`src/rtl/riscv_icache_pkg.sv`:
```
// Shared geometry, state encoding and line-address layout for the
// instruction-cache refill controller.
package riscv_icache_pkg;

    localparam int DATA_WIDTH  = 128;
    localparam int CACHE_SIZE  = 4 * (2 ** 10);
    localparam int MEM_SIZE    = 4 * CACHE_SIZE;
    localparam int DATAPBLOCK  = 16;
    localparam int CACHE_DEPTH = CACHE_SIZE / DATAPBLOCK;
    localparam int ADDR        = $clog2(MEM_SIZE);
    localparam int BYTE_OFF    = $clog2(DATAPBLOCK);
    localparam int INDEX       = $clog2(CACHE_DEPTH);
    localparam int TAG         = ADDR - BYTE_OFF - INDEX;
    localparam int S_ADDR      = ADDR - BYTE_OFF;
    localparam int CNT_W       = 16;

    typedef enum logic [1:0] {
        IDLE  = 2'd0,
        MISS  = 2'd1,
        FILL  = 2'd2,
        FLUSH = 2'd3
    } icache_state_t;

    typedef struct packed {
        logic [TAG-1:0]   tag;
        logic [INDEX-1:0] index;
    } line_addr_t;

endpackage

```
`src/rtl/riscv_icache_refill_ctrl_flush_cnt.sv`:
```
// Line index walker for the invalidate-all sequence; cleared when a walk
// starts and wrapped back to zero on its final line.
module riscv_icache_flush_cnt
    import riscv_icache_pkg::*;
(
    input  logic             clk,
    input  logic             rst_n,
    input  logic             start_i,
    input  logic             en_i,
    output logic [INDEX-1:0] idx_o,
    output logic             last_o
);

    logic [INDEX-1:0] cnt_q, cnt_d;

    assign last_o = (cnt_q == INDEX'(CACHE_DEPTH - 1));
    assign idx_o  = cnt_q;

    always_comb begin
        cnt_d = cnt_q;
        if (start_i) begin
            cnt_d = '0;
        end else if (en_i) begin
            cnt_d = last_o ? '0 : cnt_q + 1'b1;
        end
    end

    always_ff @(posedge clk or negedge rst_n) begin
        if (!rst_n) begin
            cnt_q <= '0;
        end else begin
            cnt_q <= cnt_d;
        end
    end

endmodule

```
`src/rtl/riscv_icache_refill_ctrl.sv`:
```
// I-cache miss/refill controller: stalls fetch on a miss, reads the line from
// instruction RAM, writes line and tag into the arrays, and runs fence.i walks.
//
// state | meaning
// IDLE  | lookups served from the cache, watching for misses and flushes
// MISS  | line read outstanding, waiting for mem_ready
// FILL  | one settle cycle after the array write
// FLUSH | clearing one valid bit per cycle across all lines
module riscv_icache_refill_ctrl
    import riscv_icache_pkg::*;
(
    input  logic              clk,
    input  logic              rst_n,
    input  logic              cpu_req_i,
    input  logic [ADDR-1:0]   cpu_addr_i,
    input  logic              tag_hit_i,
    input  logic              flush_req_i,
    output logic              stall_o,
    output logic              mem_rden_o,
    output logic [S_ADDR-1:0] mem_addr_o,
    input  logic              mem_ready_i,
    output logic              data_wr_en_o,
    output logic              tag_wr_en_o,
    output logic [INDEX-1:0]  wr_index_o,
    output logic [TAG-1:0]    wr_tag_o,
    output logic              wr_valid_o,
    output logic              flush_done_o,
    output logic [CNT_W-1:0]  miss_count_o
);

    icache_state_t    state_q, state_d;
    line_addr_t       line_q;
    logic             mem_rden_q;
    logic             flush_pend_q, flush_pend_d;
    logic [CNT_W-1:0] miss_cnt_q, miss_cnt_d;
    logic             flush_any, miss_lookup, flush_start, flush_last;
    logic [INDEX-1:0] flush_idx;
    logic             unused_offset;

    assign flush_any     = flush_req_i | flush_pend_q;
    assign miss_lookup   = cpu_req_i & ~tag_hit_i;
    assign flush_start   = (state_d == FLUSH) && (state_q != FLUSH);
    assign unused_offset = ^cpu_addr_i[BYTE_OFF-1:0];

    riscv_icache_flush_cnt u_flush_cnt (
        .clk     (clk),
        .rst_n   (rst_n),
        .start_i (flush_start),
        .en_i    (state_q == FLUSH),
        .idx_o   (flush_idx),
        .last_o  (flush_last)
    );

    always_ff @(posedge clk or negedge rst_n) begin
        if (!rst_n) begin
            state_q <= IDLE;
        end else begin
            state_q <= state_d;
        end
    end

    // A flush always wins over a miss seen in the same IDLE cycle.
    always_comb begin
        state_d = state_q;
        unique case (state_q)
            IDLE: begin
                if (flush_any) begin
                    state_d = FLUSH;
                end else if (miss_lookup) begin
                    state_d = MISS;
                end
            end
            MISS: begin
                if (mem_ready_i) begin
                    state_d = FILL;
                end
            end
            FILL: begin
                state_d = flush_any ? FLUSH : IDLE;
            end
            FLUSH: begin
                if (flush_last) begin
                    state_d = IDLE;
                end
            end
            default: state_d = IDLE;
        endcase
    end

    always_comb begin
        stall_o      = (state_q != IDLE) | flush_any | miss_lookup;
        mem_rden_o   = mem_rden_q;
        mem_addr_o   = line_q;
        data_wr_en_o = 1'b0;
        tag_wr_en_o  = 1'b0;
        wr_index_o   = line_q.index;
        wr_tag_o     = line_q.tag;
        wr_valid_o   = 1'b0;
        flush_done_o = 1'b0;
        miss_count_o = miss_cnt_q;
        unique case (state_q)
            MISS: begin
                data_wr_en_o = mem_ready_i;
                tag_wr_en_o  = mem_ready_i;
                wr_valid_o   = 1'b1;
            end
            FLUSH: begin
                tag_wr_en_o  = 1'b1;
                wr_index_o   = flush_idx;
                wr_tag_o     = '0;
                flush_done_o = flush_last;
            end
            default: ;
        endcase
    end

    // Repeated flush pulses collapse into the single pending bit.
    always_comb begin
        flush_pend_d = flush_start ? 1'b0 : flush_any;
        miss_cnt_d   = miss_cnt_q;
        if ((state_q == IDLE) && (state_d == MISS) && (miss_cnt_q != '1)) begin
            miss_cnt_d = miss_cnt_q + 1'b1;
        end
    end

    always_ff @(posedge clk or negedge rst_n) begin
        if (!rst_n) begin
            line_q       <= '0;
            mem_rden_q   <= 1'b0;
            flush_pend_q <= 1'b0;
            miss_cnt_q   <= '0;
        end else begin
            if ((state_q == IDLE) && (state_d == MISS)) begin
                line_q <= line_addr_t'(cpu_addr_i[ADDR-1:BYTE_OFF]);
            end
            mem_rden_q   <= (state_d == MISS);
            flush_pend_q <= flush_pend_d;
            miss_cnt_q   <= miss_cnt_d;
        end
    end

endmodule
```
`config.mk`:
```
export PLATFORM = asap7
export DESIGN_NAME = riscv_icache_refill_ctrl
export DESIGN_NICKNAME = d
export VERILOG_FILES = /design/src/rtl/riscv_icache_pkg.sv /design/src/rtl/riscv_icache_refill_ctrl_flush_cnt.sv /design/src/rtl/riscv_icache_refill_ctrl.sv
export SDC_FILE = /design/constraint.sdc
export NUM_CORES = 1
export LEC_CHECK = 0
export BUFFER_PORTS_ARGS = -buffer_cell BUFx2_ASAP7_75t_R
export CAP_MARGIN = 20
export CORE_MARGIN = 1
export CORE_UTILIZATION = 54
export CORNER = WC
export CTS_CLUSTER_DIAMETER = 40
export DETAILED_ROUTE_END_ITERATION = 6
export HOLD_SLACK_MARGIN = 5.0
export PLACE_DENSITY = 0.9
export SLEW_MARGIN = 10
export SYNTH_ARGS = -nofsm -noshare
export SYNTH_HDL_FRONTEND = slang
export SYNTH_SLANG_ARGS = --single-unit
```
`constraint.sdc`:
```
# times in ps, capacitances in fF
create_clock -name clk -period 1358 [get_ports clk]
set_input_delay 407.4 -clock clk [delete_from_list [all_inputs] [get_ports clk]]
set_output_delay 407.4 -clock clk [all_outputs]
set_load 1 [all_outputs]
```
### Word-level counts from Yosys, hierarchy flattened

Index checks and enable logic that the tools add are counted.

* mux-type cells: 16
* equal/unequal tests: 8
* reductions and logical operators: 6
* bitwise operators: 5
* add/sub/neg operators: 2

Operators by type and width (count)
* 8-bit 2-to-1 mux: 4
* 16-bit by 1-bit adder with 16-bit output (second input constant): 1
* 16-bit != test (second input constant): 1
* 2-bit 2-to-1 mux: 6
* 8-bit by 1-bit adder with 8-bit output (second input constant): 1
* 8-bit equality test (second input constant): 1
* 2-bit case mux with 4 select lines: 1
* 2-bit equality test (second input constant): 3
* 2-bit by 1-bit equality test with 1-bit output (second input constant): 2
* 1-bit 2-to-1 mux: 4
* 2-bit nonzero test: 2
* 1-bit logical AND: 3
* 1-bit OR: 3
* 2-bit logical NOT: 1
* 2-bit != test (second input constant): 1
* 1-bit case mux with 2 select lines: 1
* 1-bit AND: 1
* 1-bit NOT: 1

* bits in registers: 38
* logic and storage cells: 44
* bits of input ports: 20

### Logic depth before layout (Yosys ltp)

Gate-level depths: netlist (run 1).

* depth after elaboration: 8
* gate-level depth with buffers: 8
* depth with buffers taken out: 5

### Cells and area by module

A second synthesis (run 1) with hierarchy kept.

* cell total of the unflattened synthesis: 226
* area total of the unflattened synthesis: 31.405 sq um

Modules (own cells, without submodules)
* riscv_icache_refill_ctrl: seq. area each 11.372 sq um, area each 23.911 sq um, instances 1, cells each 174
* riscv_icache_flush_cnt: seq. area each 3.033 sq um, area each 7.494 sq um, instances 1, cells each 52

### Worst setup path after synthesis (run 1)

No wires, ideal clock.

* path kind: input to output
* start point: in flush_req_i
* end point: out stall_o
* data required time: 950.6 ps
* stages on the path: 2
* slack: 442.5 ps
* path buffers: 0
* data arrival time: 508.1 ps
* path through: OR3x1 > OR3x1

* word-level cells in the longest chain between the ends: 3

Ends and longest elaborated chain
* start, declared: RTL line riscv_icache_refill_ctrl.sv:17 `input logic flush_req_i,`
* 1-bit OR: RTL line riscv_icache_refill_ctrl.sv:40 `assign flush_any = flush_req_i | flush_pend_q;`
* 1-bit OR (2 in a row): RTL line riscv_icache_refill_ctrl.sv:91 `stall_o = (state_q != IDLE) | flush_any | miss_lookup;`
* end, declared: RTL line riscv_icache_refill_ctrl.sv:18 `output logic stall_o,`

Every way passes these cells.

### Final worst setup path (run 1)

Same ends and word-level chain as after synthesis.

==> results.cfg, run 1 <==
[critical_path]
worstPathCellList = BUFx2 > OR3x1 > OR3x1 > BUFx2
cp_data_required_time_ps = 951
worstSetupStartpointType = input port
crit_arrival_ps = 576
largest_incremental_delay_on_the_critical_path_ps = 53
crit_path_end_kind = primary output
worst_setup_startpoint = flush_req_i
category_of_the_critical_setup_timing_path = in -> out
worstPathMaxFanout = 4
slowest_stage = OR3x1_ASAP7_75t_R
critical_path.reg2reg.startpoint = state_q[1]

[sta]
fin_tns_setup_ps = 0
timing.final.crit_period_ps = 983
rsz0062_at_grt = no
clock.fmax_ghz = 1.02
maxSlewViolCount = 0
final_report_hold_violation_count = 0
fin_worst_skew_ps = 8.26
setup_slack_ps = 375
worst_pin_slew_ps = 255
setup_viol_count_final = 0
final_min_period_over_clock_period = 0.724
timing.max_slew.rel_slack = 0.203

[logic_synthesis]
yosys_cell_types = 22
netlist_instances = 205
synth-async-reset-ratio = 1.00
yosys_warnings = 1
synth_area_per_cell_um2 = 0.143
synthAdderAreaFrac = 0
synth-seq-area-share = 0.490
synth-simple-area-share = 0.259
synth.top_cell.area_share = 0.490
synth_area_leader_cell = DFFASRHQNx1_ASAP7_75t_R
synth_compound_gate_area_share = 0.103
synth_flop_cell = DFFASRHQNx1_ASAP7_75t_R
synth_comb_area_leader = simple AND/OR/NAND/NOR gates
synth_top_cells_by_area = DFFASRHQNx1_ASAP7_75t_R (49%), INVx1_ASAP7_75t_R (4.9%), OA21x2_ASAP7_75t_R (4.9%)
postSynthRegisterBits = 38
most_common_cell_in_the_netlist = DFFASRHQNx1_ASAP7_75t_R
synth_area_um2 = 29.4
synth-xor-area-share = 0.0670
synth_top_cells_by_count = DFFASRHQNx1_ASAP7_75t_R (38), INVx1_ASAP7_75t_R (33), AND2x2_ASAP7_75t_R (15), NAND2x1_ASAP7_75t_R (14), OA21x2_ASAP7_75t_R (14)

[detailed_routing]
first_iter_violations = 54
route.detailed.vias_per_inst = 5.84
average_wire_length_per_cell_after_detail_routing_um = 1.45
via_count = 2060
ant_nets = 0
finalWirelength_um = 513
remaining_drc_errors = 0
drtPass1Iterations = 3

[worst_hold_path]
hold_start = miss_count_o[15]
worstHoldPathType = reg -> reg

[clocking]
cts_tree = built
clock_sinks = 38
cts.root.buffer_cell = BUFx2_ASAP7_75t_R
cts.htree.levels = 2
cts_buffer_count = 5
cts_resized = 0
clock_latency_late_sink_ps = 79
cts_buffer_depth = 2
postCtsHoldBufs = 0
cts.reportedPaths.clkPinSlew_ps = 54
post-cts-setup-buffer-count = 0

[outcome]
outcome = finished, final reports clean

[global_routing]
grt_max_degree = 39
grt_first_pass_wirelength_um = 855
grt_overflow_total = 0
grtUsageTotal = 0.0762
number_of_global_route_vias_before_repair = 1974

[placement]
place_hpwl_um = 394
gp_routability_congestion = 0.545
placement.setup.worst_slack_ps = 375
portBuffers = 57
post-place-cells = 345

[layout]
antenna_diodes = 0
nFillCells = 301
finish.cell_count_without_fillers = 353
area_growth_pct = 24.9
final_util = 0.685
finalNetCount = 318
layout-drive-gt1-share = 0.368

[run]
max_cap_violations = 0

[die]
core_region_area_um2 = 53.5
top_level_ports = 62
die_w_um = 9.38
fp.dieH_um = 9.38
rows = 27
fp.dieArea_um2 = 87.9
initial_core_util = 0.549

[power]
fin_total_pwr_uw = 97.3
p_leak_uw = 0.370
power_density_nw_per_um2 = 2650
peakVddDrop_mv = 0.672
==> area by class of cell <==
class	count	area [um2]	share of cell area
inverter	33	1.44	0.0393
tie	38	1.66	0.0453
clock buffer	7	0.744	0.0203
tap	54	1.57	0.0429
multi-input combinational	125	12.6	0.344
timing repair buffer	57	4.16	0.113
sequential	38	14.4	0.393
clock inverter	1	0.0875	0.00238
==> report_power, final <==
part / leakage [uW] / switching [uW] / internal (uW) / total (uW)
sequential: 0.0822 / 6.45 / 29.8 / 36.4
clock: 0.0137 / 8.58 / 7.60 / 16.2
combinational: 0.274 / 19.6 / 24.9 / 44.8
==> through the flow <==
stage,cell area [um2],hold WS [ps]
after floorplan,31.0,82.7
after global placement,35.9,85.5
after detailed placement,35.9,86.5
after CTS,36.7,85.7
after global routing,36.7,89.1
final,36.7,85.5
==> layout by cell type (no fill, tap or decap) <==
cell | netlist | routed
AND2x2_ASAP7_75t_R | 15 | 15
AND3x1_ASAP7_75t_R | 8 | 8
NAND2x1_ASAP7_75t_R | 14 | 14
INVx1_ASAP7_75t_R | 33 | 33
DFFASRHQNx1_ASAP7_75t_R | 38 | 38
OR5x1_ASAP7_75t_R | 4 | 4
BUFx8_ASAP7_75t_R | 0 | 1
BUFx2_ASAP7_75t_R | 4 | 62
OR2x2_ASAP7_75t_R | 7 | 7
BUFx10_ASAP7_75t_R | 0 | 1
OAI21x1_ASAP7_75t_R | 3 | 3
OA21x2_ASAP7_75t_R | 14 | 14
OR3x1_ASAP7_75t_R | 13 | 13
XNOR2x1_ASAP7_75t_R | 3 | 3
AND5x1_ASAP7_75t_R | 1 | 1
AOI21x1_ASAP7_75t_R | 1 | 1
XOR2x2_ASAP7_75t_R | 1 | 1
OR4x1_ASAP7_75t_R | 10 | 10
TIEHIx1_ASAP7_75t_R | 1 | 38
INVx4_ASAP7_75t_R | 0 | 1
XNOR2x2_ASAP7_75t_R | 8 | 8
NOR2x1_ASAP7_75t_R | 8 | 8
NOR3x1_ASAP7_75t_R | 2 | 2
AO21x1_ASAP7_75t_R | 13 | 13
==> sequential cells by signal, summed over array words and instances (netlist names) <==
register	count
u_flush_cnt.idx_o	8
mem_addr_o	10
miss_count_o	16
state_q	2
flush_pend_q	1
mem_rden_o	1
==> worst paths after layout <==
kind	end	slack, ps	depth (start not counted)
max in group asynchronous	mem_addr_o[0]	925	1
hold reg to reg	miss_count_o[15]	86	1
setup / recovery	stall_o	375	4
setup reg to reg	miss_count_o[13]	835	5
min in group asynchronous	mem_addr_o[7]	365	1
hold / removal	miss_count_o[15]	86	1
==> layer usage <==
layer,vias to the layer above,GRT usage,routed length (um)
M1,805,-,-
M2,1093,0.159,184
M3,129,0.151,245
M4,33,0.0310,54
M5,0,0.0329,29
M6,0,0,0
M7,-,0,0
==> worst max-delay path: cells and delay by family <==
family	cells	cell delay [ps]
and+or+nand+nor	2	105
buffers and inverters	2	63
==> cells by family (layout without fill, tap and decap cells) <==
group | after synthesis | count (layout)
and+or+nand+nor | 82 | 82
buffers and inverters | 41 | 98
xor gates and xnor gates | 12 | 12
other | 1 | 38
AOI/OAI and AO/OA | 31 | 31
DFF | 38 | 38
(Power assumes the default switching activity.)
==> run 2: changes to the inputs <==
--- a/config.mk
+++ b/config.mk
@@ -8,12 +8,12 @@
 export BUFFER_PORTS_ARGS = -buffer_cell BUFx2_ASAP7_75t_R
 export CAP_MARGIN = 20
 export CORE_MARGIN = 1
-export CORE_UTILIZATION = 54
+export CORE_UTILIZATION = 53
 export CORNER = WC
 export CTS_CLUSTER_DIAMETER = 40
 export DETAILED_ROUTE_END_ITERATION = 6
 export HOLD_SLACK_MARGIN = 5.0
-export PLACE_DENSITY = 0.9
+export PLACE_DENSITY = 0.89
 export SLEW_MARGIN = 10
 export SYNTH_ARGS = -nofsm -noshare
 export SYNTH_HDL_FRONTEND = slang
==> constraint.sdc (replaced) <==
# times in ps, capacitances in fF
create_clock -name clk -period 1019 [get_ports clk]
set_input_delay 305.7 -clock clk [delete_from_list [all_inputs] [get_ports clk]]
set_output_delay 305.7 -clock clk [all_outputs]
set_load 1 [all_outputs]
==> results.cfg, run 2 (synthesis results as in run 1) <==
[sta]
setup_viol_count_final = 0
maxSlewViolCount = 0
holdWs_ps = 85.8
timing.final.crit_period_ps = 808
clock.fmax_ghz = 1.24
final_report_hold_violation_count = 0
setup_slack_ps = 211
fin_tns_setup_ps = 0
worst_pin_slew_ps = 252
final_min_period_over_clock_period = 0.793
fin_worst_skew_ps = 7.23
timing.max_slew.rel_slack = 0.213
rsz0062_at_grt = no

[power]
fin_total_pwr_uw = 125
power_density_nw_per_um2 = 3420
p_leak_uw = 0.364
peakVddDrop_mv = 0.863

[worst_hold_path]
holdPathStages = 1
hold_start = miss_count_o[15]
min_delay_worst_endpoint = miss_count_o[15]
worstHoldPathType = reg -> reg

[layout]
finalNetCount = 318
layout.area.seq_um2 = 14.4
largest_register_ff_count = 16
antenna_diodes = 0
most-common-layout-cells = BUFx2_ASAP7_75t_R (64), DFFASRHQNx1_ASAP7_75t_R (38), TIEHIx1_ASAP7_75t_R (38), INVx1_ASAP7_75t_R (33), AND2x2_ASAP7_75t_R (15)
nFillCells = 314
layout_commonest_cell = BUFx2_ASAP7_75t_R
layout-drive-gt1-share = 0.368
final_util = 0.676
multiInputGateArea_um2 = 12.6
area_growth_pct = 24.0

[die]
fp.dieArea_um2 = 89.2
core_region_area_um2 = 53.9
top_level_ports = 62
rows = 27
initial_core_util = 0.545
die_w_um = 9.45
fp.dieH_um = 9.45

[placement]
portBuffers = 57
placement.setup.worst_slack_ps = 240
gp_routability_congestion = 0.525
place_hpwl_um = 406

[clocking]
postCtsHoldBufs = 0
clock_sinks = 38
cts_buffer_depth = 2
cts.root.buffer_cell = BUFx2_ASAP7_75t_R
cts_resized = 0
clock_latency_late_sink_ps = 77
cts_tree = built
post-cts-setup-buffer-count = 0
cts.reportedPaths.clkPinSlew_ps = 52
cts_buffer_count = 5
cts.htree.levels = 2

[critical_path]
crit_arrival_ps = 503
setup.reg_to_reg.worst_slack_ps = 489
worst_r2r_path_depth = 5
slowest_stage = DFFASRHQNx1_ASAP7_75t_R
crit_top_cell = OR3x1_ASAP7_75t_R
crit_path_end_kind = primary output
largest_incremental_delay_on_the_critical_path_ps = 143
worstPathMaxFanout = 9
worstSetupStartpointType = flip-flop
cp_data_required_time_ps = 713
critical_path.reg2reg.startpoint = state_q[1]
worstPathCellList = OR5x1 > OR3x1 > OR3x1 > NOR2x1 > BUFx2
category_of_the_critical_setup_timing_path = reg -> out
critical_path.reg2reg.endpoint = miss_count_o[13]

[run]
max_cap_violations = 0

[detailed_routing]
average_wire_length_per_cell_after_detail_routing_um = 1.49
remaining_drc_errors = 0
ant_nets = 0
route.detailed.vias_per_inst = 5.88
drtPass1Iterations = 3
finalWirelength_um = 527
via_count = 2074
first_iter_violations = 53

[outcome]
outcome = finished, final reports clean

[global_routing]
grt_first_pass_wirelength_um = 864
grtUsageTotal = 0.0754
grt_overflow_total = 0
number_of_global_route_vias_before_repair = 1985
grt_max_degree = 39
==> run 2: changes by cell type in the layout (fill, tap and decap cells not counted) <==
cell                change
BUFx2_ASAP7_75t_R       +2
BUFx10_ASAP7_75t_R      -1
BUFx8_ASAP7_75t_R       -1
INVx3_ASAP7_75t_R       +1
INVx4_ASAP7_75t_R       -1
==> run 2: stage by stage <==
step / cell area [um2] / std cells
CTS: 36.4 / 353
global placement: 35.9 / 345
finish: 36.4 / 353
global route: 36.4 / 353
detailed placement: 35.9 / 345
floorplan: 31.0 / 242
==> run 2: routing by layer <==
metal	vias up	GRT usage	wire length, um
M3	134	0.154	258
M1	804	-	-
M7	-	0	0
M2	1102	0.163	189
M4	34	0.0268	56
M5	0	0.0246	23
M6	0	0	0
==> run 2: worst max-delay path, delay by kind of cell (launching register included) <==
kind,cells,cell delay [ps]
AND/OR/NAND/NOR,4,251
flip-flops,1,143
buffers and inverters,1,31
==> run 2: worst max path at each step <==
stage	from	end	slack, ps	depth (start not counted)
final	state_q[1]	flush_done_o	211	5
after global routing	state_q[1]	flush_done_o	197	5
after CTS	state_q[1]	flush_done_o	214	5
after detailed placement	flush_req_i	stall_o	240	4
after global placement	flush_req_i	stall_o	241	4
after floorplan	flush_req_i	stall_o	307	2
==> run 2: power breakdown <==
group / total (uW) / switching (uW) / internal (uW)
Combinational: 59.4 / 26.0 / 33.1
Sequential: 48.5 / 8.69 / 39.7
Clock: 16.7 / 11.0 / 5.75
==> run 2: final cells by class <==
class	count	area share
Clock buffer	7	0.0140
Sequential cell	38	0.395
Clock inverter	1	0.00200
Tie cell	38	0.0456
Timing Repair Buffer	57	0.114
Inverter	33	0.0396
Multi-Input combinational cell	125	0.346
Tap cell	54	0.0432
